===== src/rtl/cpu_req_sequencer_if.sv =====
`default_nettype none
// ============================================================================
// cpu_req_if / cpu_bus_if: request/response and sdram_ctrl CPU-port bundles
// Rev 1.0 - initial release
// ============================================================================

interface cpu_req_if #(
  parameter int AW = 26
);
  logic          req_valid;
  logic          req_ready;
  logic [AW:1]   req_addr;
  logic          req_long;
  logic          req_we;
  logic          req_fetch;
  logic [3:0]    req_be;
  logic [31:0]   req_wdata;
  logic          rsp_valid;
  logic          rsp_err;
  logic [31:0]   rsp_rdata;

  modport master (
    output req_valid, req_addr, req_long, req_we, req_fetch, req_be, req_wdata,
    input  req_ready, rsp_valid, rsp_err, rsp_rdata
  );

  modport slave (
    input  req_valid, req_addr, req_long, req_we, req_fetch, req_be, req_wdata,
    output req_ready, rsp_valid, rsp_err, rsp_rdata
  );
endinterface

interface cpu_bus_if #(
  parameter int AW = 26
);
  logic [AW:1]   cpuAddr;
  logic [3:0]    cpustate;
  logic          cpuL;
  logic          cpuU;
  logic [15:0]   cpuWR;
  logic [15:0]   cpuRD;
  logic          enaWRreg;
  logic          cpuena;

  modport master (
    output cpuAddr, cpustate, cpuL, cpuU, cpuWR,
    input  cpuRD, enaWRreg, cpuena
  );

  modport slave (
    input  cpuAddr, cpustate, cpuL, cpuU, cpuWR,
    output cpuRD, enaWRreg, cpuena
  );
endinterface

`default_nettype wire


===== src/rtl/cpu_req_sequencer.sv =====
`default_nettype none
// ============================================================================
// cpu_req_sequencer: splits 16/32-bit CPU requests into sdram_ctrl word accesses
// Rev 1.0 - initial release
// ============================================================================

module cpu_req_sequencer #(
  parameter int addr_prefix_bits = 1,
  parameter int addr_max_bits    = 26,
  parameter int TIMEOUT          = 1024
) (
  input  logic      clk_114,
  input  logic      reset_n,
  cpu_req_if.slave  req,
  cpu_bus_if.master bus
);

  localparam int              AW       = addr_max_bits + addr_prefix_bits - 1;
  localparam int              TW       = $clog2(TIMEOUT);
  localparam logic [TW-1:0]   TMO_LAST = TW'(TIMEOUT - 1);
  localparam logic [AW:1]     ADDR_INC = AW'(1);

  typedef enum logic [2:0] {
    IDLE = 3'd0,
    W0   = 3'd1,
    GAP  = 3'd2,
    W1   = 3'd3,
    RESP = 3'd4
  } state_t;

  state_t         state_q, state_d;
  logic           init_q, init_d;
  logic [AW:1]    addr_q, addr_d;
  logic           long_q, long_d;
  logic           we_q, we_d;
  logic           fetch_q, fetch_d;
  logic [3:0]     be_q, be_d;
  logic [31:0]    wdata_q, wdata_d;
  logic [31:0]    rdata_q, rdata_d;
  logic           err_q, err_d;
  logic [TW-1:0]  tmo_q, tmo_d;

  logic           in_word;
  logic           hi_word;
  logic [1:0]     be_word;
  logic [1:0]     op;
  logic           word_done;

  always_ff @(posedge clk_114 or negedge reset_n) begin
    if (!reset_n) begin
      state_q <= IDLE;
      init_q  <= 1'b0;
      addr_q  <= '0;
      long_q  <= 1'b0;
      we_q    <= 1'b0;
      fetch_q <= 1'b0;
      be_q    <= '0;
      wdata_q <= '0;
      rdata_q <= '0;
      err_q   <= 1'b0;
      tmo_q   <= '0;
    end else begin
      state_q <= state_d;
      init_q  <= init_d;
      addr_q  <= addr_d;
      long_q  <= long_d;
      we_q    <= we_d;
      fetch_q <= fetch_d;
      be_q    <= be_d;
      wdata_q <= wdata_d;
      rdata_q <= rdata_d;
      err_q   <= err_d;
      tmo_q   <= tmo_d;
    end
  end

  // The high half of a longword always travels first (big-endian).
  always_comb begin
    in_word   = (state_q == W0) || (state_q == W1);
    hi_word   = (state_q == W0) && long_q;
    be_word   = hi_word ? be_q[3:2] : be_q[1:0];
    op        = we_q ? 2'b11 : (fetch_q ? 2'b00 : 2'b10);
    word_done = in_word && bus.enaWRreg && bus.cpuena;
  end

  always_comb begin
    state_d = state_q;
    init_d  = 1'b1;
    addr_d  = addr_q;
    long_d  = long_q;
    we_d    = we_q;
    fetch_d = fetch_q;
    be_d    = be_q;
    wdata_d = wdata_q;
    rdata_d = rdata_q;
    err_d   = err_q;
    tmo_d   = tmo_q;

    case (state_q)
      IDLE: begin
        if (req.req_valid && init_q) begin
          addr_d  = req.req_addr;
          long_d  = req.req_long;
          we_d    = req.req_we;
          fetch_d = req.req_fetch;
          be_d    = req.req_be;
          wdata_d = req.req_wdata;
          rdata_d = '0;
          err_d   = 1'b0;
          tmo_d   = '0;
          if (req.req_we && (req.req_long ? (req.req_be == 4'b0000)
                                          : (req.req_be[1:0] == 2'b00))) begin
            state_d = RESP;
          end else if (req.req_we && req.req_long && (req.req_be[3:2] == 2'b00)) begin
            state_d = W1;
          end else begin
            state_d = W0;
          end
        end
      end
      W0, W1: begin
        tmo_d = tmo_q + TW'(1);
        // A late acknowledge in the final timeout cycle still counts as success.
        if (word_done) begin
          tmo_d = '0;
          if (!we_q) begin
            if (hi_word) rdata_d[31:16] = bus.cpuRD;
            else         rdata_d[15:0]  = bus.cpuRD;
          end
          if (hi_word && (!we_q || (be_q[1:0] != 2'b00))) state_d = GAP;
          else                                            state_d = RESP;
        end else if (tmo_q == TMO_LAST) begin
          state_d = RESP;
          err_d   = 1'b1;
          rdata_d = '0;
          tmo_d   = '0;
        end
      end
      GAP: begin
        tmo_d   = '0;
        state_d = W1;
      end
      RESP: begin
        state_d = IDLE;
      end
      default: begin
        state_d = IDLE;
      end
    endcase
  end

  assign req.req_ready = init_q && (state_q == IDLE);
  assign req.rsp_valid = (state_q == RESP);
  assign req.rsp_err   = (state_q == RESP) && err_q;
  assign req.rsp_rdata = rdata_q;

  // Reads drive both strobes regardless of the requested enables.
  assign bus.cpuAddr  = (state_q == W1) ? addr_q + ADDR_INC : addr_q;
  assign bus.cpustate = in_word ? {long_q, 1'b0, op} : 4'b0101;
  assign bus.cpuU     = in_word ? (we_q ? ~be_word[1] : 1'b0) : 1'b1;
  assign bus.cpuL     = in_word ? (we_q ? ~be_word[0] : 1'b0) : 1'b1;
  assign bus.cpuWR    = hi_word ? wdata_q[31:16] : wdata_q[15:0];

endmodule

`default_nettype wire


===== src/flat_wrapper.sv =====
// flat-port wrapper written by rule: the top's interface ports become plain ports
module cpu_req_sequencer_flat 
#(
  parameter int addr_prefix_bits = 1,
  parameter int addr_max_bits    = 26,
  parameter int TIMEOUT          = 1024
)
  (clk_114, reset_n, req_req_valid, req_req_addr, req_req_long, req_req_we, req_req_fetch, req_req_be, req_req_wdata, req_req_ready, req_rsp_valid, req_rsp_err, req_rsp_rdata, bus_cpuAddr, bus_cpustate, bus_cpuL, bus_cpuU, bus_cpuWR, bus_cpuRD, bus_enaWRreg, bus_cpuena);
  cpu_req_if #(.AW((26))) req_i ();
  cpu_bus_if #(.AW((26))) bus_i ();
  input  logic clk_114;
  input  logic reset_n;
  input wire logic [$bits(req_i.req_valid)-1:0] req_req_valid;
  input wire logic [$bits(req_i.req_addr)-1:0] req_req_addr;
  input wire logic [$bits(req_i.req_long)-1:0] req_req_long;
  input wire logic [$bits(req_i.req_we)-1:0] req_req_we;
  input wire logic [$bits(req_i.req_fetch)-1:0] req_req_fetch;
  input wire logic [$bits(req_i.req_be)-1:0] req_req_be;
  input wire logic [$bits(req_i.req_wdata)-1:0] req_req_wdata;
  output wire logic [$bits(req_i.req_ready)-1:0] req_req_ready;
  output wire logic [$bits(req_i.rsp_valid)-1:0] req_rsp_valid;
  output wire logic [$bits(req_i.rsp_err)-1:0] req_rsp_err;
  output wire logic [$bits(req_i.rsp_rdata)-1:0] req_rsp_rdata;
  output wire logic [$bits(bus_i.cpuAddr)-1:0] bus_cpuAddr;
  output wire logic [$bits(bus_i.cpustate)-1:0] bus_cpustate;
  output wire logic [$bits(bus_i.cpuL)-1:0] bus_cpuL;
  output wire logic [$bits(bus_i.cpuU)-1:0] bus_cpuU;
  output wire logic [$bits(bus_i.cpuWR)-1:0] bus_cpuWR;
  input wire logic [$bits(bus_i.cpuRD)-1:0] bus_cpuRD;
  input wire logic [$bits(bus_i.enaWRreg)-1:0] bus_enaWRreg;
  input wire logic [$bits(bus_i.cpuena)-1:0] bus_cpuena;
  assign req_i.req_valid = req_req_valid;
  assign req_i.req_addr = req_req_addr;
  assign req_i.req_long = req_req_long;
  assign req_i.req_we = req_req_we;
  assign req_i.req_fetch = req_req_fetch;
  assign req_i.req_be = req_req_be;
  assign req_i.req_wdata = req_req_wdata;
  assign req_req_ready = req_i.req_ready;
  assign req_rsp_valid = req_i.rsp_valid;
  assign req_rsp_err = req_i.rsp_err;
  assign req_rsp_rdata = req_i.rsp_rdata;
  assign bus_cpuAddr = bus_i.cpuAddr;
  assign bus_cpustate = bus_i.cpustate;
  assign bus_cpuL = bus_i.cpuL;
  assign bus_cpuU = bus_i.cpuU;
  assign bus_cpuWR = bus_i.cpuWR;
  assign bus_i.cpuRD = bus_cpuRD;
  assign bus_i.enaWRreg = bus_enaWRreg;
  assign bus_i.cpuena = bus_cpuena;
  cpu_req_sequencer #(.addr_prefix_bits(addr_prefix_bits), .addr_max_bits(addr_max_bits), .TIMEOUT(TIMEOUT)) u_core (.clk_114(clk_114), .reset_n(reset_n), .req(req_i), .bus(bus_i));
endmodule

===== config.mk =====
export PLATFORM = ihp-sg13g2
export DESIGN_NAME = cpu_req_sequencer_flat
export DESIGN_NICKNAME = d
export VERILOG_FILES = /design/src/rtl/cpu_req_sequencer_if.sv /design/src/rtl/cpu_req_sequencer.sv /design/src/flat_wrapper.sv
export SDC_FILE = /design/constraint.sdc
export NUM_CORES = 1
export LEC_CHECK = 0
export BUFFER_PORTS_ARGS = -buffer_cell sg13g2_buf_4
export CAP_MARGIN = 20
export CORE_ASPECT_RATIO = 0.7
export CORE_MARGIN = 22
export CORE_UTILIZATION = 53
export DETAILED_ROUTE_END_ITERATION = 7
export PLACE_DENSITY_LB_ADDON = 0.1
export SKIP_CTS_REPAIR_TIMING = 1
export SYNTH_ARGS = -nofsm -noshare
export SYNTH_HDL_FRONTEND = slang
export SYNTH_SLANG_ARGS = --single-unit

===== constraint.sdc =====
create_clock -name clk_114 -period 1.7 [get_ports clk_114]
set_input_delay 0.255 -clock clk_114 [delete_from_list [all_inputs] [get_ports clk_114]]
set_output_delay 0.255 -clock clk_114 [all_outputs]
set_load 0.005 [all_outputs]

==> impl_summary.md, run 1 <==
Logic synthesis
The cell taking the most area after synthesis is dfrbpq_1. By instance count, the leading cell after synthesis is dfrbpq_1. Sorting the synthesized cells by area gives the leading types as dfrbpq_1 55%, mux2_1 17%, o21ai_1 3.2%. The number of warnings reported in the yosys synthesis log is 1. The number of synthesized register bits is 112.

The most frequently used flop master after synthesis is dfrbpq_1. Synthesis instantiated 36 different standard cells from the library. The area share of the largest cell type after synthesis is 55.3%. The net count after synthesis is 564. Sorting the synthesized cells by how often they occur yields 112 x dfrbpq_1, 92 x mux2_1, 38 x nand2_1. Synthesis produced a netlist whose cell count is 478.

The cell area after synthesis is 9930 um^2. Sequential elements use 55.3% of the synthesized area. The mean cell area of the mapped netlist is 20.8 um^2.

Timing
The clock arrives with 0.0107 ns of skew. Setup repair after global routing could not meet its margin everywhere. The worst-case headroom to the max-slew limit is 89.0%.

The number of endpoints failing setup at the final stage is 3. The final hold violation count was 0. Adding up every negative setup slack in the final design gives -0.140 ns. The final-layout worst hold slack is 0.113 ns. The worst setup margin is -0.0616 ns. The slew at the pin with the worst max-slew slack is 0.276 ns. The fmax is 0.568 GHz. The max-fanout violation count is 1. Subtracting the final worst setup slack from the clock period gives 1.76 ns. The number of pins exceeding their max-slew limit in the final report is 0. The post-route clock period utilization is 104%.

Clock network
The H-tree was split into 4 levels. Counting every sink on the clock net gives 112. The CTS tree is done. The post-CTS clock slew at the launch and capture registers of the worst setup and hold paths is 0.03 ns. The later pin in the worst-skew pair is clocked with a latency of 0.30 ns.

The clock tree root buffer cell is buf_8. The number of buffers added by the clock tree synthesis step is 17. Counting along the longest clock path gives a buffer depth of 2.

Placement
Once placement finished, the instance area stood at 12400 um^2. At the end of routability-driven placement, the weighted congestion stood at 0.557. The number of cells after detailed placement is 667. The half-perimeter wire length after placement is 17300 um. The number of buffers added on ports is 168.

Die
The core region area is 18500 um^2. The cell row count is 30. The initial utilization of the core area, before any placement, comes to 53.6%.

The top-level port count is 169. The x dimension of the die is 208 um. In this run the vertical extent of the chip is 159 um.

The number of well taps is 0. The die covers 32900 um^2.

GRT
The first-pass GRT wire length is 32600 um. Entering global routing, the biggest net connects 17 pins. The initial antenna violation count is 0.

The via count of the first global-routing pass was 4522. Summed over all layers, the global routing overflow is 0. The overall fraction of global-route tracks in use is 8.73%.

Route
The number of remaining DRC errors is 0. After detailed routing, the total wire length is 21600 um. The via count is 4181. Summed over all nets, wire length on Metal4 after detailed routing comes to 356 um.

The number of DRC violations after detailed-routing iteration 0 is 219. In this run the remaining antenna-violating nets after routing total 0. In the routed layout, each cell is associated on average with a via count of 5.98.

Dividing the detail-routed wire length by the instance count gives 30.9 um. The wire length on Metal3 is 9490 um. The routed length on Metal2 is 11700 um. The first detailed-routing pass took 4 iterations.

Status
The checks that failed: max-fanout violations, negative setup slack. The run finished, with violations left.

Critical path
The launching element type of the critical path is a register. The arrival time reported for the critical path endpoint is 1.51 ns. The required time of the critical path is 1.44 ns. In this run the worst path has a maximum fanout of 5. The critical path capture point type is an output port. The worst setup path is of the reg -> out kind.

Power and ir drop
The power density relative to cell area is 821 nW/um^2. The static leakage power is 446 nW. The maximum ir drop on the vdd rail is 30.1 mV.

Finish
The fraction of layout instances using a drive strength above 1 is 32.3%. The share of the core filled with cells is 71.8%. The filler cells instantiated in the layout total 797. The net total in the final layout is 787. The count of antenna diodes in the layout is 0. The growth of design area from synthesis to finish is 33.8%. The finished layout holds 699 standard cells, fillers aside. The final instance area is 13300 um^2.

Run
The number of maximum-capacitance violations is 0.

Hold path
The worst hold-check path type is in -> reg.
report_power, final:
| group | internal, mW | switching (mW) | total [mW] |
|---|---|---|---|
| logic | 2.05 | 1.26 | 3.32 |
| registers | 4.95 | 0.501 | 5.45 |
| clock network | 1.41 | 0.726 | 2.13 |
| total | 8.42 | 2.49 | 10.9 |
final cells by class:
cell class	instances	area, um^2	share of cell area (%)
Sequential cell	112	5510	41.5
Multi-Input combinational cell	309	3920	29.5
Timing Repair Buffer	235	2960	22.3
Clock buffer	17	749	5.64
Inverter	25	142	1.07
Tie cell	1	7.26	0.0546
cell families after synthesis:
| family | count (synthesis) | synth area share (%) |
|---|---|---|
| AND/OR/NAND/NOR | 133 | 12.4 |
| flip-flops | 112 | 55.3 |
| multiplexers | 98 | 18.0 |
| buffers and inverters | 56 | 5.54 |
| AO/OA/AOI/OAI | 52 | 4.86 |
| XOR/XNOR | 26 | 3.80 |
| other | 1 | 0.0731 |
registers in the layout, indices dropped and copies added (netlist names):
| register | count |
|---|---|
| u_core.fetch_q | 1 |
| u_core.init_q | 1 |
| u_core.req.rsp_rdata | 32 |
| u_core.err_q | 1 |
| u_core.be_q | 4 |
| u_core.tmo_q | 10 |
| u_core.addr_q | 26 |
| u_core.long_q | 1 |
| u_core.wdata_q | 32 |
| u_core.we_q | 1 |
| u_core.state_q | 3 |
through the flow:
step,worst slack (ns),power (mW)
final,-0.0616,10.9
after global placement,0.250,8.67
after detailed placement,0.194,8.75
after global routing,-0.273,11.4
after CTS,-0.143,10.9
after floorplan,0.395,7.21
worst max-delay path, cell delays in order (launching register included):
cell and delay (ns):
dfrbpq_2 0.21, nand4_1 0.17, or4_1 0.26, nor4_2 0.21, nand3_1 0.13, xnor2_1 0.11, buf_4 0.11
routing by layer:
metal / vias up / track usage (%) / part of all wire [%]
Metal3: 75 / 14.1 / 44
Metal5: - / 0 / 0.0093
Metal4: 2 / 0.0133 / 1.6
Metal1: 2166 / - / -
Metal2: 1938 / 21.6 / 54
cell usage in the layout (no fill, tap or decap), types with 5 or more instances in the layout:
cell	count
buf_4	170
dfrbpq_1	100
mux2_1	92
buf_1	60
nand2_1	35
o21ai_1	35
inv_1	24
and2_1	24
xnor2_1	21
buf_16	16
nand3_1	15
nor2_1	13
a21oi_1	13
dfrbpq_2	12
nand4_1	9
and3_1	6
mux2_2	6
nand2_2	5
xor2_1	5
worst paths after layout:
check                               endpoint         startpoint  depth (start not counted)  slack (ns)
max                          bus_cpuAddr[25]   u_core.addr_q[2]                          6       -0.06
min                         u_core.addr_q[6]    req_req_addr[5]                          3        0.11
max reg2reg                u_core.wdata_q[0]  u_core.state_q[1]                          6        0.21
min reg2reg                  u_core.tmo_q[5]    u_core.tmo_q[5]                          1        0.30
max in group asynchronous   u_core.addr_q[1]            reset_n                          3        0.97
min in group asynchronous  u_core.addr_q[12]            reset_n                          1        0.16
No activity file was read; power rests on OpenSTA's default activity.
==> inputs of run 2 (changes only) <==
--- a/config.mk
+++ b/config.mk
@@ -9,10 +9,11 @@
 export CAP_MARGIN = 20
 export CORE_ASPECT_RATIO = 0.7
 export CORE_MARGIN = 22
-export CORE_UTILIZATION = 53
+export CORE_UTILIZATION = 48
 export DETAILED_ROUTE_END_ITERATION = 7
 export PLACE_DENSITY_LB_ADDON = 0.1
 export SKIP_CTS_REPAIR_TIMING = 1
+export SKIP_LAST_GASP = 1
 export SYNTH_ARGS = -nofsm -noshare
 export SYNTH_HDL_FRONTEND = slang
 export SYNTH_SLANG_ARGS = --single-unit
==> constraint.sdc (replaced) <==
create_clock -name clk_114 -period 1.4 [get_ports clk_114]
set_input_delay 0.21 -clock clk_114 [delete_from_list [all_inputs] [get_ports clk_114]]
set_output_delay 0.21 -clock clk_114 [all_outputs]
set_load 0.005 [all_outputs]
==> impl_summary.md, run 2 (synthesized netlist as in run 1, its figures left out) <==
Status
The flow ran to the end, but the final reports show violations. The checks that failed: max-fanout violations, negative setup slack.

Clock network
The clock tree root buffer cell is buf_8. The number of buffers added by the clock tree synthesis step is 17 (unchanged). TritonCTS built the clock tree. The post-CTS clock slew at the launch and capture registers of the worst setup and hold paths came to 0.03 ns (about the same).

The maximum buffer depth of the clock tree is 2 (unchanged). The later-pin clock latency in the skew report is 0.30 ns (about the same). The number of clock sinks was 112 (unchanged). The number of levels the H-tree was split into is 4 (unchanged).

Route
The number of DRC violations after detailed-routing iteration 0 is 151 (-31%). The count of antenna-violating nets left after detailed routing is 0 (unchanged). The detailed-router iteration count before antenna repair is 4 (unchanged). The aggregate routed wire length is 22000 um (+2.1%). The average wire length per cell after detail routing came to 30.3 um (-1.8%). The number of remaining DRC errors is 0 (unchanged). The detailed-route vias per instance is 5.77 (-3.5%).

The via count is 4198 (+0.41%).

Timing
The worst setup margin is -0.270 ns (-0.209 ns). The number of pins exceeding their max-slew limit in the final report came to 0 (unchanged). The slew at the pin with the worst max-slew slack is 0.247 ns (-0.0294 ns). The worst clock skew is 0.00232 ns (-0.00836 ns).

The final hold violation count is 0 (unchanged). The worst path uses 119% of the clock period. Setup repair after global routing could not meet its margin everywhere. The total negative slack for setup checks was -5.47 ns (-5.33 ns). The max-fanout violation count is 1 (unchanged). The number of endpoints failing setup at the final stage is 39 (+36).

Derived from the worst setup path, the maximum achievable clock frequency is 0.599 GHz. The minimum clock period after layout is 1.67 ns. The worst-case headroom to the max-slew limit is 90.1% (+1.2 points).

Die
The starting density of the core came to 49.4% (-4.2 points). The core region area is 20100 um^2 (+8.5%). The cell row count is 31 (+3.3%).

The x dimension of the die is 216 um (+4.0%). The area of the die is 35500 um^2 (+7.8%). The number of well taps is 0 (unchanged). The top-level port count came to 169 (unchanged). The height of the die is 164 um (+3.7%).

Critical path
The worst setup path is captured at an output port. The arrival time reported for the critical path endpoint came to 1.46 ns (-0.05 ns). The depth of the most critical reg-to-reg path is 9 (+3).

The launching element type of the critical path is a register. The flop-to-flop setup slack is 0 ns (-0.21 ns). The setup path with the least slack is of type reg -> out. The required time of the critical path is 1.19 ns (-0.25 ns). The launch point of the worst reg-to-reg path is u_core.state_q[0]. In this run the critical register-to-register path is captured at u_core.req.rsp_rdata[30]. The highest fanout seen on the critical path came to 4 (-1).

Finish
The library cells used most frequently in the layout, excluding fill and tap cells, are 173 x buf_4, 100 x dfrbpq_1, 92 x mux2_1. The most common library cell in the layout ignoring fill and taps is buf_4. The growth of design area from synthesis to finish is 37.1%. The post-layout instance count excluding filler cells is 727 (+4.0%). The count of antenna diodes in the layout is 0 (unchanged). The fraction of layout instances using a drive strength above 1 is 33.6% (+1.2 points).

The net total in the final layout is 815 (+3.6%).

GRT
The largest net degree at the start of global routing came to 17 (unchanged). The routing usage on Metal4 is 0.102% (+0.089 points). The initial antenna violation count is 0 (unchanged). The via count of the first global-routing pass is 4641 (+2.6%). The global-route track usage on Metal2 is 19.9% (-1.7 points). The Metal3 routing resource usage after global routing is 13.8% (-0.26 points). The leftover overflow at the end of global routing came to 0 (unchanged). After global routing, the most crowded layer is Metal2. The overall fraction of global-route tracks in use is 8.29% (-0.45 points).

The first-pass GRT wire length is 32700 um (+0.37%).

Placement
The number of buffers added on ports was 168 (unchanged). The number of cells after detailed placement was 692 (+3.7%). The half-perimeter wire length after placement is 18000 um (+3.7%).

The routability congestion estimate is 0.563 (+1.1%).

Power and ir drop
The maximum ir drop on the vdd rail is 25.7 mV (-15%). The proportion of power drawn by the clock network came to 19.1% (-0.5 points). The switching share of power is 22.8% (-0.048 points).

The static leakage power came to 528 nW (+18%). The internal power summed over all cells is 10.4 mW (+24%). The sequential share of power is 48.2% (-1.8 points). The net switching component of the power is 3.08 mW (+24%). The relative contribution of combinational cells to total power was 32.7% (+2.3 points). The power density relative to cell area is 994 nW/um^2 (+21%).

Hold path
The worst hold-check path type is in -> reg. The path with the worst hold slack has its endpoint at u_core.req.rsp_rdata[22]. The hold path startpoint is bus_cpuRD[6]. The cell depth of the worst min-delay path came to 3 (unchanged).

Run
The number of maximum-capacitance violations is 0 (unchanged).
==> run 2: cell types whose count changed in the layout (fill, tap and decap cells not counted), moves of 3 or more <==
| cell | before | now |
|---|---|---|
| buf_1 | 60 | 75 |
| buf_2 | 4 | 9 |
| buf_4 | 170 | 173 |
| buf_8 | 2 | 7 |
==> run 2: final cells by class <==
type	instances	area (um^2)
clock buffer	17	749
fill	907	6470
inverter	25	143
multi-input combinational	309	3920
sequential	112	5510
tie	1	7.26
timing repair buffer	263	3280
==> run 2: metrics by stage <==
stage / setup slack, ns / utilization [%] / area [um^2] / power (mW) / hold WS, ns
3_3_place_gp: 0.0770 / 62.9 / 12600 / 10.7 / 0.285
4_1_cts: -0.351 / 66.6 / 13400 / 13.4 / 0.0552
3_5_place_dp: -0.0171 / 62.9 / 12600 / 10.8 / 0.291
5_1_grt: -0.363 / 67.8 / 13600 / 14.1 / 0.0536
2_1_floorplan: 0.127 / - / 9930 / 8.76 / 0.265
6_report: -0.270 / 67.8 / 13600 / 13.5 / 0.0751
==> run 2: layer usage <==
metal | wire, um | vias to the layer above
Metal1 | - | 2225
Metal2 | 11900 | 1935
Metal3 | 9850 | 38
Metal4 | 240 | 0
Metal5 | 0 | -
==> run 2: worst max path at each step <==
| stage | start | endpoint | cells past startpoint |
|---|---|---|---|
| after floorplan | u_core.tmo_q[0] | u_core.req.rsp_rdata[10] | 9 |
| after global placement | u_core.addr_q[1] | bus_cpuAddr[25] | 7 |
| after detailed placement | u_core.state_q[0] | bus_cpuAddr[13] | 7 |
| after CTS | u_core.state_q[0] | bus_cpuAddr[13] | 7 |
| after global routing | u_core.state_q[0] | bus_cpuAddr[25] | 7 |
| final | u_core.state_q[0] | bus_cpuAddr[25] | 7 |
==> run 2: power groups by stage <==
stage	logic, mW	registers [mW]	clock network, mW
2_1_floorplan	2.36	6.40	0
3_3_place_gp	4.23	6.51	0
3_5_place_dp	4.28	6.55	0
4_1_cts	4.31	6.52	2.62
5_1_grt	4.76	6.62	2.73
6_report	4.43	6.52	2.58
==> run 2: worst max-delay path: stages, from the launching register on <==
cell and delay [ns]:
dfrbpq_1 0.18, nor2b_2 0.14, inv_4 0.05, or4_1 0.22, nor4_2 0.20, nand3_1 0.14
xnor2_1 0.10, buf_4 0.11
